<file path="config.mk">
export PLATFORM = ihp-sg13g2
export DESIGN_NAME = stream_width_gearbox
export DESIGN_NICKNAME = d
export VERILOG_FILES = /design/src/rtl/stream_width_gearbox_pkg.sv /design/src/rtl/stream_width_gearbox_bit_reverse.sv /design/src/rtl/stream_width_gearbox.sv
export SDC_FILE = /design/constraint.sdc
export NUM_CORES = 1
export LEC_CHECK = 0
export BUFFER_PORTS_ARGS = -buffer_cell sg13g2_buf_4
export CORE_UTILIZATION = 58
export CTS_CLUSTER_DIAMETER = 50
export DETAILED_ROUTE_END_ITERATION = 10
export PLACE_DENSITY = 0.78
export RECOVER_POWER = 100
export SLEW_MARGIN = 10
export SYNTH_ARGS = -nofsm -noshare
export SYNTH_HDL_FRONTEND = slang
export SYNTH_SLANG_ARGS = --single-unit
</file>
<file path="constraint.sdc">
create_clock -name clk -period 2.06 [get_ports clk]
set_clock_uncertainty 0.2 [all_clocks]
set_input_delay 0.206 -clock clk [delete_from_list [all_inputs] [get_ports clk]]
set_output_delay 0.206 -clock clk [all_outputs]
set_load 0.05 [all_outputs]
</file>
<file path="src/rtl/stream_width_gearbox_pkg.sv">
// Shared helpers for the stream converters: width math and common word sizes.
package stream_width_gearbox_pkg;

  localparam int BYTE_LEN  = 8;
  localparam int DIBIT_LEN = 2;
  localparam int COLOR_LEN = 12;

  function automatic int clog2(input int value);
    int r;
    r = 0;
    while ((1 << r) < value) r++;
    return r;
  endfunction

endpackage

</file>
<file path="src/rtl/stream_width_gearbox_bit_reverse.sv">
// Pure combinational bit-order mirror; lets the gearbox core stay LSB-first.
module stream_width_gearbox_bit_reverse
  import stream_width_gearbox_pkg::*;
#(
  parameter int W = 8
) (
  input  logic [W-1:0] word,
  output logic [W-1:0] mirrored
);

  for (genvar i = 0; i < W; i++) begin : g_bit
    assign mirrored[i] = word[W-1-i];
  end

endmodule

</file>
<file path="src/rtl/stream_width_gearbox.sv">
// Repacks a strobed stream of IN_LEN-bit words into OUT_LEN-bit words, with
// stall, end-of-stream flush (optional zero padding) and sticky overflow.
module stream_width_gearbox
  import stream_width_gearbox_pkg::*;
#(
  parameter int IN_LEN      = 8,
  parameter int OUT_LEN     = 2,
  parameter int MSB_FIRST   = 0,
  parameter int PAD_PARTIAL = 1
) (
  input  logic               clk,
  input  logic               rst,
  input  logic               inclk,
  input  logic [IN_LEN-1:0]  in,
  input  logic               in_done,
  input  logic               downstream_rdy,
  output logic               rdy,
  output logic               outclk,
  output logic [OUT_LEN-1:0] out,
  output logic               done,
  output logic               overflow
);

  localparam int BUF_LEN = IN_LEN + OUT_LEN;
  localparam int CW      = clog2(BUF_LEN + 1);

  localparam logic [CW-1:0] IN_CNT  = CW'(IN_LEN);
  localparam logic [CW-1:0] OUT_CNT = CW'(OUT_LEN);
  localparam logic [CW-1:0] ACC_MAX = CW'(BUF_LEN - IN_LEN);

  localparam logic [1:0] ST_RUN   = 2'd0;
  localparam logic [1:0] ST_FLUSH = 2'd1;
  localparam logic [1:0] ST_DONE  = 2'd2;

  logic [1:0]         state;
  logic [CW-1:0]      cnt, cnt_mid, cnt_nxt;
  logic [BUF_LEN-1:0] sbuf, sbuf_mid, sbuf_nxt;
  logic [IN_LEN-1:0]  in_lsb;
  logic [OUT_LEN-1:0] word_lsb, word_out;
  logic               accept, full_emit, partial, pad_emit, discard, emit;

  // The core only ever sees LSB-first data; MSB-first mirrors both ends.
  if (MSB_FIRST != 0) begin : g_msb
    stream_width_gearbox_bit_reverse #(.W(IN_LEN)) u_rev_in (
      .word     (in),
      .mirrored (in_lsb)
    );
    stream_width_gearbox_bit_reverse #(.W(OUT_LEN)) u_rev_out (
      .word     (word_lsb),
      .mirrored (word_out)
    );
  end else begin : g_lsb
    assign in_lsb   = in;
    assign word_out = word_lsb;
  end

  assign rdy       = (state == ST_RUN) && (cnt <= ACC_MAX);
  assign accept    = inclk && rdy;
  assign full_emit = (cnt >= OUT_CNT) && downstream_rdy;
  assign partial   = (state == ST_FLUSH) && (cnt != '0) && (cnt < OUT_CNT);
  assign pad_emit  = partial && downstream_rdy && (PAD_PARTIAL != 0);
  assign discard   = partial && (PAD_PARTIAL == 0);
  assign emit      = full_emit || pad_emit;
  assign done      = (state == ST_DONE);

  // Bits at or above cnt are kept zero, so a partial word is already padded.
  assign word_lsb = sbuf[OUT_LEN-1:0];

  always_comb begin
    sbuf_mid = sbuf;
    cnt_mid  = cnt;
    if (full_emit) begin
      sbuf_mid = sbuf >> OUT_LEN;
      cnt_mid  = cnt - OUT_CNT;
    end
    if (pad_emit || discard) begin
      sbuf_mid = '0;
      cnt_mid  = '0;
    end
    sbuf_nxt = sbuf_mid;
    cnt_nxt  = cnt_mid;
    if (accept) begin
      sbuf_nxt = sbuf_mid | (BUF_LEN'(in_lsb) << cnt_mid);
      cnt_nxt  = cnt_mid + IN_CNT;
    end
  end

  always_ff @(posedge clk) begin
    if (rst) begin
      state    <= ST_RUN;
      cnt      <= '0;
      sbuf     <= '0;
      outclk   <= 1'b0;
      out      <= '0;
      overflow <= 1'b0;
    end else begin
      cnt    <= cnt_nxt;
      sbuf   <= sbuf_nxt;
      outclk <= emit;
      if (emit) out <= word_out;
      // Words arriving during flush belong to no stream and are not overflow.
      if (inclk && !rdy && (state != ST_FLUSH)) overflow <= 1'b1;
      case (state)
        ST_RUN:   if (in_done) state <= ST_FLUSH;
        ST_FLUSH: if (cnt == '0) state <= ST_DONE;
        ST_DONE:  state <= ST_RUN;
        default:  state <= ST_RUN;
      endcase
    end
  end

endmodule

</file>
<file path="ihp-sg13g2_excerpts/config.mk">
# From ihp-sg13g2/config.mk (excerpt)
# A value set with ?= is a default, which the design's own settings replace.
export DONT_USE_CELLS += \
sg13g2_lgcp_1 \
sg13g2_sighold \
sg13g2_slgcp_1 \
sg13g2_dfrbp_2
export IO_PLACER_V ?= Metal2
export IO_PLACER_H ?= Metal3
export CORE_MARGIN ?= 17.5
export PLACE_DENSITY ?= 0.65
export MIN_ROUTING_LAYER    ?= Metal2
export MAX_ROUTING_LAYER    ?= Metal5
</file>
<file path="ihp-sg13g2_excerpts/tech.lef">
# From ihp-sg13g2/lef/sg13g2_tech.lef (excerpt)
LAYER Metal1
  TYPE ROUTING ;
  DIRECTION HORIZONTAL ;
  PITCH 0.42 ;
  WIDTH 0.16 ;
END Metal1
LAYER Metal2
  TYPE ROUTING ;
  DIRECTION VERTICAL ;
  PITCH 0.48 ;
  WIDTH 0.20 ;
END Metal2
LAYER Metal3
  TYPE ROUTING ;
  DIRECTION HORIZONTAL ;
  PITCH 0.42 ;
  WIDTH 0.20 ;
END Metal3
LAYER Metal4
  TYPE ROUTING ;
  DIRECTION VERTICAL ;
  PITCH 0.48 ;
  WIDTH 0.20 ;
END Metal4
LAYER Metal5
  TYPE ROUTING ;
  DIRECTION HORIZONTAL ;
  PITCH 0.42 ;
  WIDTH 0.20 ;
END Metal5
# From ihp-sg13g2/lef/sg13g2_stdcell.lef (excerpt)
SITE CoreSite
  CLASS CORE ;
  SIZE 0.48 BY 3.78 ;
END CoreSite
</file>
<file path="ihp-sg13g2_excerpts/setRC.tcl">
# From ihp-sg13g2/setRC.tcl (excerpt)
# kohm/um and pF/um, for estimates until the routed wires are extracted.
set_layer_rc -layer Metal2 -resistance 2.53519E-03 -capacitance 1.69121E-04
set_layer_rc -layer Metal3 -resistance 1.54329E-03 -capacitance 1.82832E-04
set_layer_rc -layer Metal4 -resistance 6.31424E-04 -capacitance 1.66454E-04
set_layer_rc -layer Metal5 -resistance 6.84051E-04 -capacitance 8.57431E-05
set_wire_rc -signal -resistance 2.07259E-03 -capacitance 1.73072E-04
set_wire_rc -clock -resistance 2.48603E-03 -capacitance 1.44812E-04
</file>
<file path="ihp-sg13g2_excerpts/cells.lib">
/* Excerpt of the cell library that the flow read, with its values unchanged. Cells: for some kinds
   of gate, the type with the most total area after synthesis (run 1). It also covers part of the
   worst setup path after synthesis (run 1). Delay tables are given for some arcs of that path. The
   other tables are samples, cut to their first index points. Other cells, attributes and tables are
   omitted. */
/* ihp-sg13g2/lib/sg13g2_stdcell_typ_1p20V_25C.lib */
library (sg13g2_stdcell_typ_1p20V_25C) {
  delay_model : table_lookup;
  capacitive_load_unit (1,pf);
  leakage_power_unit : "1pW";
  time_unit : "1ns";
  voltage_unit : "1V";
  nom_temperature : 25;
  nom_voltage : 1.2;
  operating_conditions (sg13g2_stdcell_typ_1p20V_25C) {
    process : 1;
    temperature : 25;
    voltage : 1.2;
  }
  lu_table_template (TIMING_DELAY_7x7ds1) {
    variable_1 : input_net_transition;
    variable_2 : total_output_net_capacitance;
  }
  power_lut_template (passive_POWER_7x1ds1) {
    variable_1 : input_transition_time;
  }
  cell (sg13g2_a21oi_1) {
    area : 9.072;
    cell_leakage_power : 114.477;
    pin (Y) {
      direction : "output";
      function : "!((A1*A2)+B1)";
      timing () {
        related_pin : "A2";
        timing_sense : negative_unate;
        timing_type : combinational;
        cell_fall (TIMING_DELAY_7x7ds1) {
          index_1 ("0.0186, 0.0966, 0.174, 0.3294, 0.6408, 1.263, 2.5074");
          index_2 ("0.001, 0.0234, 0.039, 0.0648, 0.108, 0.18, 0.3");
          values ( \
            "0.0437264, 0.138243, 0.202253, 0.307777, 0.484323, 0.777835, 1.26719", \
            "0.0725252, 0.175583, 0.240124, 0.345771, 0.522307, 0.816419, 1.30523", \
            "0.0914559, 0.207923, 0.275062, 0.381905, 0.558629, 0.85247, 1.34211", \
            "0.117786, 0.261257, 0.336195, 0.449849, 0.629933, 0.924408, 1.41415", \
            "0.153592, 0.344823, 0.436272, 0.566693, 0.762833, 1.06775, 1.55973", \
            "0.200996, 0.46861, 0.587389, 0.752247, 0.983912, 1.32493, 1.84301", \
            "0.265774, 0.637842, 0.805929, 1.027, 1.32473, 1.73945, 2.33171" \
          );
        }
      }
    }
    pin (A1) {
      direction : "input";
      capacitance : 0.00301392;
    }
    pin (A2) {
      direction : "input";
      capacitance : 0.00304949;
    }
    pin (B1) {
      direction : "input";
      capacitance : 0.00287829;
    }
  }
  cell (sg13g2_buf_16) {
    area : 45.36;
    pin (X) {
      direction : "output";
      function : "A";
      timing () {
        related_pin : "A";
        timing_sense : positive_unate;
        timing_type : combinational;
        cell_fall (TIMING_DELAY_7x7ds1) {
          index_1 ("0.0186, 0.0966, 0.174, 0.3294, 0.6408, 1.263, 2.5074");
          index_2 ("0.001, 0.3744, 0.624, 1.0368, 1.728, 2.88, 4.8");
          values ( \
            "0.0631229, 0.12956, 0.165312, 0.223308, 0.320019, 0.480939, 0.749005", \
            "0.100157, 0.167888, 0.203552, 0.261638, 0.358405, 0.519348, 0.78702", \
            "0.124746, 0.194519, 0.230303, 0.288416, 0.385101, 0.546034, 0.813954", \
            "0.160312, 0.234926, 0.270804, 0.328902, 0.425571, 0.586231, 0.854067", \
            "0.208986, 0.292811, 0.329244, 0.386726, 0.482565, 0.643289, 0.910704", \
            "0.26891, 0.367907, 0.406347, 0.464199, 0.560185, 0.719694, 0.985989", \
            "0.346639, 0.465055, 0.50836, 0.569306, 0.66554, 0.826143, 1.0922" \
          );
        }
      }
    }
    pin (A) {
      direction : "input";
      capacitance : 0.0170499;
    }
  }
  cell (sg13g2_dfrbpq_1) {
    area : 48.9888;
    cell_leakage_power : 510.516;
    pin (Q) {
      direction : "output";
      function : "IQ";
      timing () {
        related_pin : "CLK";
        timing_sense : non_unate;
        timing_type : rising_edge;
        cell_fall (TIMING_DELAY_7x7ds1) {
          index_1 ("0.0186, 0.0966, 0.174, 0.3294, 0.6408, 1.263, 2.5074");
          index_2 ("0.001, 0.0234, 0.039, 0.0648, 0.108, 0.18, 0.3");
          values ( \
            "0.154285, 0.209118, 0.243731, 0.300859, 0.396453, 0.555453, 0.820278", \
            "0.191894, 0.246853, 0.281603, 0.338701, 0.434144, 0.593605, 0.857955", \
            "0.217177, 0.272107, 0.306819, 0.363899, 0.459339, 0.618299, 0.883161", \
            "0.253708, 0.308658, 0.343414, 0.400468, 0.495945, 0.654813, 0.919667", \
            "0.304544, 0.359502, 0.394272, 0.451322, 0.546755, 0.705678, 0.97054", \
            "0.373717, 0.428682, 0.463415, 0.520528, 0.615938, 0.774976, 1.03977", \
            "0.460282, 0.51517, 0.549932, 0.607023, 0.702482, 0.861511, 1.12629" \
          );
        }
      }
    }
    pin (CLK) {
      direction : "input";
      capacitance : 0.00276968;
      internal_power () {
        rise_power (passive_POWER_7x1ds1) {
          index_1 ("0.0186, 0.0966, 0.174");
          values ( \
            "0.0110468, 0.0106605, 0.0106869" \
          );
        }
      }
    }
    pin (D) {
      direction : "input";
      capacitance : 0.00141962;
    }
    pin (RESET_B) {
      direction : "input";
      capacitance : 0.00508666;
    }
    ff (IQ,IQN) {
      clear : "RESET_B'";
      clocked_on : "CLK";
      next_state : "D";
    }
  }
  cell (sg13g2_nand2_1) {
    area : 7.2576;
    cell_leakage_power : 81.2456;
    pin (Y) {
      direction : "output";
      function : "!(A*B)";
    }
    pin (A) {
      direction : "input";
      capacitance : 0.00288593;
    }
    pin (B) {
      direction : "input";
      capacitance : 0.00297812;
    }
  }
  cell (sg13g2_o21ai_1) {
    area : 9.072;
    cell_leakage_power : 126.64;
    pin (Y) {
      direction : "output";
      function : "!((A1+A2)*B1)";
    }
    pin (A1) {
      direction : "input";
      capacitance : 0.00337155;
    }
    pin (A2) {
      direction : "input";
      capacitance : 0.0033406;
    }
    pin (B1) {
      direction : "input";
      capacitance : 0.00320963;
    }
  }
}
</file>
## Cells and area after synthesis (run 1), for the excerpt's cell types

Instances and area:

| library cell | count | area (um^2) |
|---|---|---|
| dfrbpq_1 | 20 | 979.8 |
| a21oi_1 | 23 | 208.7 |
| o21ai_1 | 14 | 127.0 |
| nand2_1 | 15 | 108.9 |
| buf_16 | 1 | 45.4 |
| types not in the excerpt (25) | 100 | 1,063.0 |
| all cells | 173 | 2,532.7 |

## Worst setup path after synthesis (run 1), arc by arc

OpenSTA, ideal clock, no wires.

- Kind: reg-to-reg
- Launch clock arrival: 0.0000 ns

Arcs:

| library cell | pins | transitions | input transition (ns) | output load (pF) | arc delay (ns) | output arrival (ns) |
|---|---|---|---|---|---|---|
| dfrbpq_1 | CLK -> Q | rise -> fall | 0.0000 | 0.0168 | 0.1839 | 0.1839 |
| buf_16 | A -> X | fall -> fall | 0.0597 | 0.0297 | 0.0878 | 0.2717 |
| or2_2 | A -> X | fall -> fall | 0.0229 | 0.0111 | 0.1395 | 0.4112 |
| nor4_2 | B -> Y | fall -> rise | 0.0451 | 0.0359 | 0.3245 | 0.7357 |
| nor2_1 | B -> Y | rise -> fall | 0.3578 | 0.0065 | 0.1052 | 0.8410 |
| buf_4 | A -> X | fall -> fall | 0.0823 | 0.0289 | 0.1126 | 0.9536 |
| a221oi_1 | A2 -> Y | fall -> rise | 0.0385 | 0.0031 | 0.1450 | 1.0986 |
| a21oi_1 | A2 -> Y | rise -> fall | 0.1091 | 0.0014 | 0.0776 | 1.1762 |

- Data arrival time: 1.1762 ns
- Required time: 1.7339 ns
- Path slack: 0.5577 ns

==> qor.csv, run 1 <==
stage,metric,value,unit
route,drt pass-1 iters,4,
timing,RSZ-0062 raised after global routing,no,
setup_path,crit path capture type,register,
pwr,sequential share of power,66.1,%
route,final antenna-violating net count,0,
clock_tree,Post-CTS Resized,0,
place,DP Area,0.002885,mm2
place,# port buffers,18,
synth,Mean Syn Cell Area,14.64,um2
floorplan,Initial Util,59.94,%
timing,FMAX,0.6177,GHz
clock_tree,post-CTS setup buffers,0,
global_routing,number of global-route vias before repair,1379,
worst_hold_path,Min-Delay Path Class,in -> reg,
global_routing,first-pass GRT wire length,8172,um
flow_run,Max Cap Viol,0,
pwr,power share of the combinational group,18.7,%
synth,number of synthesized register bits,20,
cells_and_area,final net count,234,
setup_path,critical path's largest stage delay,0.21,ns
timing,final setup fails,0,
timing,pins over their fanout limit,0,
route,routed len/inst,22.13,um
timing,final worst slack,0.4412,ns
setup_path,"delay-heaviest family, CP",simple AND/OR/NAND/NOR gates,
timing,clock period minus final worst setup slack,1.619,ns
timing,worst slew pin tran,0.3248,ns
setup_path,"Req. time, crit path",1.91,ns
clock_tree,total CTS buffers,5,
pwr,leak pwr,95.38,nW
place,DP Worst Slack,0.4462,ns
global_routing,antenna violations before repair,0,
setup_path,WS Path Type,reg -> reg,
clock_tree,Sink Count,20,
route,Via Count,1360,
synth,Synth cell types,30,
floorplan,core box area,0.004226,mm2
cells_and_area,fillers,216,
timing,Final Cycle Share,78.58,%
place,placed insts,212,
clock_tree,CTS H-tree depth,2,
route,DR WL Metal3,2058,um
floorplan,die footprint,0.01022,mm2
clock_tree,deepest clock path buffer count,2,
pwr,clock share of power,15.2,%
cells_and_area,ant diodes,0,
global_routing,pin count of the biggest net entering global routing,9,
timing,Final Hold Slack,0.04516,ns
pwr,Tot Pwr,0.8674,mW
floorplan,# Taps,0,
cells_and_area,Syn-to-layout area delta,14.83,%
timing,TNS Setup,0,ns
place,global placement routability congestion,0.4786,
floorplan,I/O pins,19,
place,Post-DP HPWL,3863,um
pwr,Sw Share,22.11,%
cells_and_area,final core occ,68.83,%
cells_and_area,share of cells above drive strength 1,8.219,%
clock_tree,Clock Tree Root,buf_2,
route,Metal2 Routed Length,2566,um
clock_tree,Worst-path clk slew,0.05,ns
route,drt drc,0,
setup_path,CP Launch Type,register,
global_routing,GRT Total Usage,7.041,%
cells_and_area,Layout Cells excl Fill,219,
floorplan,DIE WIDTH,101.1,um
pwr,P_int,0.6755,mW
timing,max-slew violations,0,
global_routing,global route total overflow,0,
cells_and_area,"leading cell type in the layout, fill and taps excluded",a21oi_1,
synth,"Seq/Total Area, Yosys",38.69,%
cells_and_area,most frequent cells in the layout,"23 x a21oi_1, 22 x buf_1, 20 x dfrbpq_1, 20 x tiehi, 15 x nand2_1",
synth,Post-Synthesis Cells,173,
setup_path,Crit-path slowest cell,buf_1,
run_status,outcome,finished clean,
pwr,Net Sw Power,0.1918,mW
clock_tree,CTS tree,done,
setup_path,"Cell Chain, Critical Path","buf_1, nor3_1, nor2_1, nor2_1, buf_1, a221oi_1, a221oi_1",
synth,main flop type after synthesis,dfrbpq_1,
pwr,pwr dens,298.2,mW/mm2
setup_path,crit-path max FO,8,
floorplan,die height,101.1,um
cells_and_area,"Design Area, Final",0.002908,mm2
route,Metal4 wire length,222,um
floorplan,row cnt,17,
setup_path,Buf/Inv on CP,2,
timing,Fin. Hold Viols,0,
route,vias per cell,6.210,
synth,Yosys warning count,1,
pwr,worst IR drop on VDD,4.339,mV
clock_tree,Worst-Skew Late Latency,0.21,ns
route,initial drt markers,119,
route,Routed WL,4847,um
synth,cell area after synthesis,0.002533,mm2
timing,relative slew slack,87.05,%
setup_path,crit path DAT,1.47,ns
metal layers:
metal	vias up	part of all wire, %	track usage, %
Metal1	709	-	-
Metal2	605	53	19.09
Metal3	46	42	10.13
Metal4	0	4.6	0.2363
Metal5	-	0	0
cell families after synthesis:
kind of cell | Yosys count | synth area share [%]
buffers and inverters | 23 | 8.310
DFF | 20 | 38.69
other | 1 | 0.2866
AOI/OAI and AO/OA | 54 | 21.91
and+or+nand+nor | 70 | 25.65
muxes | 5 | 5.158
layout make-up:
class | instances | area [um2] | area share [%]
timing repair buffer | 35 | 352.0 | 12.10
inverter | 10 | 54.43 | 1.871
clock buffer | 5 | 45.36 | 1.560
multi-input combinational | 129 | 1332 | 45.79
tie | 20 | 145.2 | 4.991
sequential | 20 | 979.8 | 33.69
tightest hold or removal path, cell delays in order:
cell	delay (ns)
buf_4	0.06
nor2b_1	0.06
a21oi_1	0.04
nor3_1	0.03
power by group through the flow:
stage	logic (mW)	registers (mW)	clock network, mW
finish	0.163	0.573	0.132
global route	0.180	0.575	0.149
CTS	0.167	0.573	0.136
detailed placement	0.165	0.583	0
global placement	0.161	0.582	0
floorplan	0.115	0.585	0
sequential cells by signal (all words and copies together), names as in the netlist:
name and cells:
overflow 1, state 2, out 2, sbuf 10, outclk 1, cnt 4
path summary, 6_finish.rpt:
kind	slack, ns	end	depth (start not counted)	startpoint
setup / recovery	0.44	sbuf[4]$_SDFF_PP0_	7	cnt[2]$_SDFF_PP0_
hold / removal	0.05	state[0]$_SDFFE_PP0P_	4	in_done
setup reg to reg	0.44	sbuf[4]$_SDFF_PP0_	7	cnt[2]$_SDFF_PP0_
hold reg to reg	0.09	state[0]$_SDFFE_PP0P_	1	state[1]$_SDFFE_PP0P_
synthesized netlist by cell type (all sizes together) (5+ instances only):
| cell type | instances | area (um2) |
|---|---|---|
| nor2 | 9 | 68.95 |
| nand2 | 15 | 108.9 |
| a22oi | 6 | 65.09 |
| inv | 10 | 54.43 |
| a221oi | 8 | 116.1 |
| nor2b | 8 | 72.58 |
| nand2b | 5 | 45.36 |
| nand3 | 12 | 108.9 |
| o21ai | 14 | 127.0 |
| dfrbpq | 20 | 979.8 |
| a21oi | 23 | 208.7 |
| buf | 13 | 156.0 |
| nor3 | 5 | 45.36 |
repair_timing:
action,4_1_cts,5_1_grt
setup endpoints to repair,0,0
hold buffers,2,0
hold endpoints to repair,3,0
Note: power is estimated with default switching activity, not from simulation.
==> run 2: changes to the inputs <==
--- a/config.mk
+++ b/config.mk
@@ -5,8 +5,9 @@
 export SDC_FILE = /design/constraint.sdc
 export NUM_CORES = 1
 export LEC_CHECK = 0
+export ABC_AREA = 1
 export BUFFER_PORTS_ARGS = -buffer_cell sg13g2_buf_4
-export CORE_UTILIZATION = 58
+export CORE_UTILIZATION = 57
 export CTS_CLUSTER_DIAMETER = 50
 export DETAILED_ROUTE_END_ITERATION = 10
 export PLACE_DENSITY = 0.78
==> constraint.sdc (replaced) <==
create_clock -name clk -period 1.52 [get_ports clk]
set_clock_uncertainty 0.2 [all_clocks]
set_input_delay 0.152 -clock clk [delete_from_list [all_inputs] [get_ports clk]]
set_output_delay 0.152 -clock clk [all_outputs]
set_load 0.05 [all_outputs]
==> run 2 against run 1 <==
Compared with the run above:
- via count decreased by 8.2%
- first-iteration DRC count down 24%
- routed wire length fell by 14%
- critical path type unchanged
- cell area fell by 2.2%
- synthesized cell count shrank 0.58%
- area after synthesis fell by 10%
- global-route usage down 0.27 points
- highest routed layer is now Metal5
- total power rose by 46%
- register-to-register slack got worse by 0.35 ns
==> qor.csv, run 2 <==
stage,metric,value,unit,change
run_status,outcome,finished clean,,unchanged
cells_and_area,final net count,244,,was 234
synth,Compound-Gate Fraction of Synth Area,16.87,%,was 21.91%
timing,Final Cycle Share,93.80,%,was 78.58%
floorplan,# Taps,0,,unchanged
pwr,leak pwr,72.65,nW,was 95.38 nW
setup_path,WS Path Type,reg -> reg,,unchanged
cells_and_area,"leading cell type in the layout, fill and taps excluded",nand2_1,,was a21oi_1
route,drt drc,0,,unchanged
setup_path,CP Launch Type,register,,unchanged
place,Post-DP HPWL,3302,um,was 3863 um
floorplan,DIE WIDTH,98.11,um,was 101.1 um
synth,Yosys warning count,1,,unchanged
timing,RSZ-0062 raised after global routing,yes,,was no
cells_and_area,share of cells above drive strength 1,18.78,%,was 8.219%
route,final antenna-violating net count,0,,unchanged
global_routing,number of global-route vias before repair,1211,,"was 1,379"
setup_path,"Req. time, crit path",1.39,ns,was 1.91 ns
route,vias per cell,5.454,,was 6.210
cells_and_area,most frequent cells in the layout,"27 x nand2_1, 20 x inv_1, 20 x tiehi, 19 x a21oi_1, 18 x buf_1",,"was 23 x a21oi_1, 22 x buf_1, 20 x dfrbpq_1, 20 x tiehi, 15 x nand2_1"
cells_and_area,register area,985.2,um2,was 979.8 um2
setup_path,critical path's largest stage delay,0.22,ns,was 0.21 ns
cells_and_area,Layout Cells excl Fill,229,,was 219
cells_and_area,final core occ,75.34,%,was 68.83%
place,# port buffers,18,,unchanged
cells_and_area,ant diodes,0,,unchanged
setup_path,crit-path max FO,6,,was 8
clock_tree,CTS H-tree depth,2,,unchanged
floorplan,Initial Util,60.14,%,was 59.94%
flow_run,Max Cap Viol,0,,unchanged
clock_tree,total CTS buffers,5,,unchanged
setup_path,crit path DAT,1.30,ns,was 1.47 ns
setup_path,Buf/Inv on CP,1,,was 2
timing,relative slew slack,91.30,%,was 87.05%
route,Via Count,1249,,"was 1,360"
synth,"Seq/Total Area, Yosys",43.17,%,was 38.69%
synth,main flop type after synthesis,dfrbpq_1,,unchanged
cells_and_area,Top reg by flops,sbuf,,unchanged
floorplan,die footprint,0.009625,mm2,was 0.01022 mm2
clock_tree,Worst-path clk slew,0.07,ns,was 0.05 ns
synth,Post-Synthesis Cells,172,,was 173
synth,post-synthesis mux area share,0.7994,%,was 5.158%
floorplan,row cnt,16,,was 17
timing,final setup fails,0,,unchanged
setup_path,crit path capture type,register,,unchanged
synth,largest family of logic cells by synthesized area,simple AND/OR/NAND/NOR gates,,unchanged
clock_tree,deepest clock path buffer count,2,,unchanged
clock_tree,Worst-Skew Late Latency,0.20,ns,was 0.21 ns
synth,largest cells by area after synthesis,"dfrbpq_1 43%, nand2_1 9.6%, a21oi_1 7.6%",,"was dfrbpq_1 39%, a21oi_1 8.2%, o21ai_1 5.0%"
clock_tree,Clock Tree Root,buf_2,,unchanged
floorplan,die height,98.11,um,was 101.1 um
synth,largest area contributor in the netlist,dfrbpq_1,,unchanged
pwr,pwr dens,444.4,mW/mm2,was 298.2 mW/mm2
timing,clock period minus final worst setup slack,1.426,ns,was 1.619 ns
timing,Fin. Hold Viols,0,,unchanged
cells_and_area,largest registers,"sbuf (10), cnt (4)",,unchanged
floorplan,core box area,0.003774,mm2,was 0.004226 mm2
global_routing,first-pass GRT wire length,7106,um,was 8172 um
synth,Synth cell types,24,,was 30
timing,FMAX,0.7014,GHz,was 0.6177 GHz
synth,Mean Syn Cell Area,13.20,um2,was 14.64 um2
setup_path,"delay-heaviest family, CP",simple AND/OR/NAND/NOR gates,,unchanged
setup_path,Crit-path slowest cell,dfrbpq_2,,was buf_1
worst_hold_path,Min-Delay Path Class,in -> reg,,unchanged
timing,worst slew pin tran,0.2182,ns,was 0.3248 ns
floorplan,I/O pins,19,,unchanged
place,global placement routability congestion,0.4750,,was 0.4786
timing,pins over their fanout limit,0,,unchanged
clock_tree,CTS tree,done,,unchanged
global_routing,antenna violations before repair,0,,unchanged
synth,top-count cell post-synth,nand2_1,,was a21oi_1
cells_and_area,area of the multi-input gates,0.001089,mm2,was 0.001332 mm2
route,drt pass-1 iters,4,,unchanged
route,routed len/inst,18.11,um,was 22.13 um
cells_and_area,Largest register FFs,10,,unchanged
cells_and_area,fillers,183,,was 216
place,placed insts,212,,unchanged
route,Routed WL,4147,um,was 4847 um
synth,number of synthesized register bits,20,,unchanged
setup_path,"Cell Chain, Critical Path","nor3_1, nand4_1, buf_2, nand3_1, nand3_1, a21oi_1, nand2b_1, a21oi_1",,"was buf_1, nor3_1, nor2_1, nor2_1, buf_1, a221oi_1, a221oi_1"
timing,max-slew violations,0,,unchanged
synth,Post-synth top cells,"30 x nand2_1, 22 x inv_1, 20 x dfrbpq_1, 19 x a21oi_1, 15 x nand3_1",,"was 23 x a21oi_1, 20 x dfrbpq_1, 15 x nand2_1, 14 x o21ai_1, 12 x nand3_1"
route,initial drt markers,90,,was 119
synth,top cell type's share of synthesized area,43.17,%,was 38.69%
cells_and_area,Syn-to-layout area delta,25.26,%,was 14.83%
global_routing,pin count of the biggest net entering global routing,9,,unchanged
synth,XOR/XNOR share of the synthesized area,0,%,unchanged
global_routing,global route total overflow,0,,unchanged
global_routing,GRT Total Usage,6.772,%,was 7.041%
clock_tree,Sink Count,20,,unchanged
pwr,worst IR drop on VDD,4.209,mV,was 4.339 mV
synth,cell area after synthesis,0.002270,mm2,was 0.002533 mm2
synth,area share of and/or/nand/nor cells after synthesis,29.66,%,was 25.65%
==> run 2: report_power, final <==
| group | internal (mW) | switching [mW] |
|---|---|---|
| sequential | 0.783 | 0.0177 |
| clock | 0.0655 | 0.111 |
| combinational | 0.114 | 0.172 |
==> run 2: area by class of cell <==
| cell class | count | area share, % |
|---|---|---|
| Clock buffer | 5 | 1.595 |
| Timing Repair Buffer | 39 | 15.51 |
| Tie cell | 20 | 5.105 |
| Multi-Input combinational cell | 121 | 38.29 |
| Inverter | 24 | 4.850 |
| Sequential cell | 20 | 34.65 |
==> run 2: routing by layer <==
metal	part of all wire, %	vias to the layer above	global-route usage (%)	routed length [um]
Metal2	52	530	17.81	2163
Metal5	0.096	-	0	4
Metal4	5.2	2	0.4167	217
Metal3	42	48	9.942	1762
Metal1	-	669	-	-
==> run 2: cell families (layout without fill, tap and decap cells) <==
logic type | count (synthesis) | after routing
other cells | 1 | 20
simple gates | 81 | 81
buf+inv | 30 | 68
flops | 20 | 20
mux | 1 | 1
compound gates | 39 | 39
==> run 2: per-stage QoR <==
stage / cell area, um2 / TNS [ns] / worst slack, ns / total power [mW] / hold WS [ns]
2_1_floorplan: 2408 / 0 / 0.1747 / 0.9983 / 0.06598
3_3_place_gp: 2676 / 0 / 0.06217 / 1.076 / 0.08874
3_5_place_dp: 2676 / -0.03247 / -0.02130 / 1.082 / 0.09010
4_1_cts: 2792 / 0 / 0.005475 / 1.260 / 0.07641
5_1_grt: 2843 / -0.01913 / -0.01493 / 1.327 / 0.07505
6_report: 2843 / 0 / 0.09431 / 1.263 / 0.07914
==> run 2: worst register-to-register path, stage delays in order (launching register included) <==
cell and delay (ns):
dfrbpq_2 0.22, nor3_1 0.11, nand4_1 0.18, buf_2 0.15, nand3_1 0.06, nand3_1 0.14
a21oi_1 0.10, nand2b_1 0.08, a21oi_1 0.06
==> run 2: path summary, 6_finish.rpt <==
| kind | depth (start not counted) | end | from | slack (ns) |
|---|---|---|---|---|
| setup / recovery | 8 | sbuf[4]$_SDFF_PP0_ | cnt[3]$_SDFF_PP0_ | 0.09 |
| hold / removal | 4 | sbuf[1]$_SDFF_PP0_ | downstream_rdy | 0.08 |
| setup reg to reg | 8 | sbuf[4]$_SDFF_PP0_ | cnt[3]$_SDFF_PP0_ | 0.09 |
| hold reg to reg | 2 | overflow$_SDFFE_PP0P_ | overflow$_SDFFE_PP0P_ | 0.11 |
==> run 2: what timing repair did <==
action	in CTS	in global routing
hold buffers	4	0
setup buffers	0	8
gates resized for setup	2	8
pin swaps	0	7
endpoints found under the setup margin	2	6
endpoints found under the hold margin	5	0
==> run 3: changes to the inputs <==
--- a/config.mk
+++ b/config.mk
@@ -7,10 +7,10 @@
 export LEC_CHECK = 0
 export ABC_AREA = 1
 export BUFFER_PORTS_ARGS = -buffer_cell sg13g2_buf_4
-export CORE_UTILIZATION = 57
+export CORE_UTILIZATION = 52
 export CTS_CLUSTER_DIAMETER = 50
 export DETAILED_ROUTE_END_ITERATION = 10
-export PLACE_DENSITY = 0.78
+export PLACE_DENSITY = 0.74
 export RECOVER_POWER = 100
 export SLEW_MARGIN = 10
 export SYNTH_ARGS = -nofsm -noshare
==> constraint.sdc (replaced) <==
create_clock -name clk -period 1.2 [get_ports clk]
set_clock_uncertainty 0.2 [all_clocks]
set_input_delay 0.12 -clock clk [delete_from_list [all_inputs] [get_ports clk]]
set_output_delay 0.12 -clock clk [all_outputs]
set_load 0.05 [all_outputs]
==> run 3 against run 2 <==
Compared with the run above:
- the flow now finishes with violations (setup timing)
- critical path depth up 1
- final cell count up 17%
- worst setup slack worse by 0.30 ns
- sequential share of layout area down 4.5 points
- via count up 14%
- clock power up 49%
- maximum frequency up 1.4%
==> qor.csv, run 3 (synthesized netlist as in run 2, its figures left out) <==
stage,metric,value,unit,change
run_status,outcome,"complete, but fails checks",,was finished clean
run_status,failing checks,setup timing,,
setup_path,crit-path max FO,6,,unchanged
setup_path,critical path's largest stage delay,0.21,ns,was 0.22 ns
timing,worst slew pin tran,0.2185,ns,was 0.2182 ns
cells_and_area,Top reg by flops,sbuf,,unchanged
cells_and_area,share of cells above drive strength 1,26.77,%,was 18.78%
pwr,worst IR drop on VDD,7.580,mV,was 4.209 mV
clock_tree,Worst-path clk slew,0.07,ns,about the same
floorplan,die height,101.1,um,was 98.11 um
route,drt pass-1 iters,5,,was 4
route,final antenna-violating net count,0,,unchanged
global_routing,number of global-route vias before repair,1391,,"was 1,211"
setup_path,crit path DAT,1.30,ns,about the same
route,initial drt markers,103,,was 90
cells_and_area,final core occ,77.54,%,was 75.34%
place,Post-DP HPWL,3647,um,was 3302 um
floorplan,# Taps,0,,unchanged
route,Via Count,1428,,"was 1,249"
timing,clock period minus final worst setup slack,1.406,ns,was 1.426 ns
cells_and_area,Largest register FFs,10,,unchanged
clock_tree,Sink Count,20,,unchanged
timing,RSZ-0062 raised after global routing,yes,,unchanged
flow_run,Max Cap Viol,0,,unchanged
clock_tree,CTS H-tree depth,2,,unchanged
clock_tree,total CTS buffers,5,,unchanged
global_routing,GRT Total Usage,6.971,%,was 6.772%
cells_and_area,Syn-to-layout area delta,44.36,%,was 25.26%
setup_path,Reg2Reg Depth,9,,was 8
route,routed len/inst,19.18,um,was 18.11 um
global_routing,pin count of the biggest net entering global routing,9,,unchanged
timing,final setup fails,15,,was 0
clock_tree,Worst-Skew Late Latency,0.20,ns,about the same
cells_and_area,most frequent cells in the layout,"43 x buf_1, 22 x nand2_1, 20 x tiehi, 18 x inv_1, 18 x buf_2",,"was 27 x nand2_1, 20 x inv_1, 20 x tiehi, 19 x a21oi_1, 18 x buf_1"
setup_path,WS Path Type,reg -> reg,,unchanged
place,DP Worst Slack,-0.1709,ns,was -0.02130 ns
cells_and_area,"Design Area, Final",0.003277,mm2,was 0.002843 mm2
setup_path,most frequent CP cell,buf_2,,
clock_tree,CTS tree,done,,unchanged
floorplan,I/O pins,19,,unchanged
floorplan,Initial Util,53.71,%,was 60.14%
setup_path,"Cell Chain, Critical Path","inv_2, nor2_2, nand4_1, buf_2, buf_2, buf_8, buf_2, a221oi_1, nor2_1",,"was nor3_1, nand4_1, buf_2, nand3_1, nand3_1, a21oi_1, nand2b_1, a21oi_1"
clock_tree,deepest clock path buffer count,2,,unchanged
floorplan,DIE WIDTH,101.1,um,was 98.11 um
setup_path,CP Launch Type,register,,unchanged
worst_hold_path,Hold Path Stages,3,,was 4
timing,max-slew violations,0,,unchanged
pwr,pwr dens,536.3,mW/mm2,was 444.4 mW/mm2
setup_path,"Req. time, crit path",1.09,ns,was 1.39 ns
route,vias per cell,5.309,,was 5.454
floorplan,core box area,0.004226,mm2,was 0.003774 mm2
floorplan,die footprint,0.01022,mm2,was 0.009625 mm2
timing,relative slew slack,91.29,%,was 91.30%
place,# port buffers,18,,unchanged
global_routing,first-pass GRT wire length,8071,um,was 7106 um
timing,Final Cycle Share,117.2,%,was 93.80%
clock_tree,Clock Tree Root,buf_2,,unchanged
place,global placement routability congestion,0.4880,,was 0.4750
timing,Fin. Hold Viols,0,,unchanged
cells_and_area,"leading cell type in the layout, fill and taps excluded",buf_1,,was nand2_1
worst_hold_path,Min-Delay Path Class,in -> reg,,unchanged
global_routing,antenna violations before repair,0,,unchanged
timing,FMAX,0.7111,GHz,was 0.7014 GHz
place,DP Area,0.002923,mm2,was 0.002676 mm2
timing,pins over their fanout limit,0,,unchanged
setup_path,Crit-path slowest cell,dfrbpq_2,,unchanged
timing,final worst slack,-0.2062,ns,was 0.09431 ns
global_routing,global route total overflow,0,,unchanged
route,Routed WL,5159,um,was 4147 um
setup_path,crit path capture type,register,,unchanged
timing,TNS Setup,-1.973,ns,was 0 ns
cells_and_area,final net count,281,,was 244
route,drt drc,0,,unchanged
pwr,leak pwr,79.75,nW,was 72.65 nW
floorplan,row cnt,17,,was 16
cells_and_area,largest registers,"sbuf (10), cnt (4)",,unchanged
setup_path,Worst R2R Setup Slack,-0.21,ns,was 0.09 ns
cells_and_area,ant diodes,0,,unchanged
-- run 3: final timing paths --
kind                                              end             startpoint
worst min-delay path                cnt[3]$_SDFF_PP0_                    rst
worst max-delay path               sbuf[3]$_SDFF_PP0_  state[0]$_SDFFE_PP0P_
worst min register to register  overflow$_SDFFE_PP0P_  overflow$_SDFFE_PP0P_
worst max register to register     sbuf[3]$_SDFF_PP0_  state[0]$_SDFFE_PP0P_
-- run 3: area by class of cell --
type / count / area [um2]
Timing Repair Buffer: 76 / 796.5
Clock buffer: 8 / 67.13
Multi-Input combinational cell: 121 / 1138
Inverter: 24 / 141.5
Fill cell: 196 / 948.9
Tie cell: 20 / 145.2
Sequential cell: 20 / 988.8
-- run 3: critical path: cells and delay by family, from the launching register on --
family | cells | cell delay [ns]
simple gates | 3 | 0.29
compound gates | 1 | 0.15
buf+inv | 5 | 0.45
flops | 1 | 0.21
-- run 3: repair_timing --
action / 4_1_cts / 5_1_grt
resized for setup: 25 / 12
setup buffers: 7 / 12
pin swaps: 7 / 11
endpoints found under the hold margin: 6 / 0
hold buffers: 5 / 0
endpoints found under the setup margin: 14 / 17
-- run 3: power by group --
part / internal (mW) / switching (mW) / total (mW)
clock network: 0.111 / 0.152 / 0.263
logic: 0.215 / 0.264 / 0.479
registers: 0.992 / 0.0225 / 1.01
total: 1.32 / 0.439 / 1.76
-- run 3: per-layer routing --
layer   wire length (um)  share of wire (%)  up-vias  GRT usage (%)
Metal1                 -                  -      747              -
Metal2              2722                 53      624          18.01
Metal3              2149                 42       57          10.44
Metal4               287                5.6        0         0.5671
Metal5                 0                  0        -              0
-- run 3: through the flow --
| stage | hold slack, ns | power (mW) | instances |
|---|---|---|---|
| 2_1_floorplan | 0.03398 | 1.271 | 191 |
| 3_3_place_gp | 0.07969 | 1.415 | 243 |
| 3_5_place_dp | 0.08770 | 1.426 | 243 |
| 4_1_cts | 0.01010 | 1.745 | 263 |
| 5_1_grt | 0.009872 | 1.840 | 269 |
| 6_report | 0.02859 | 1.757 | 269 |
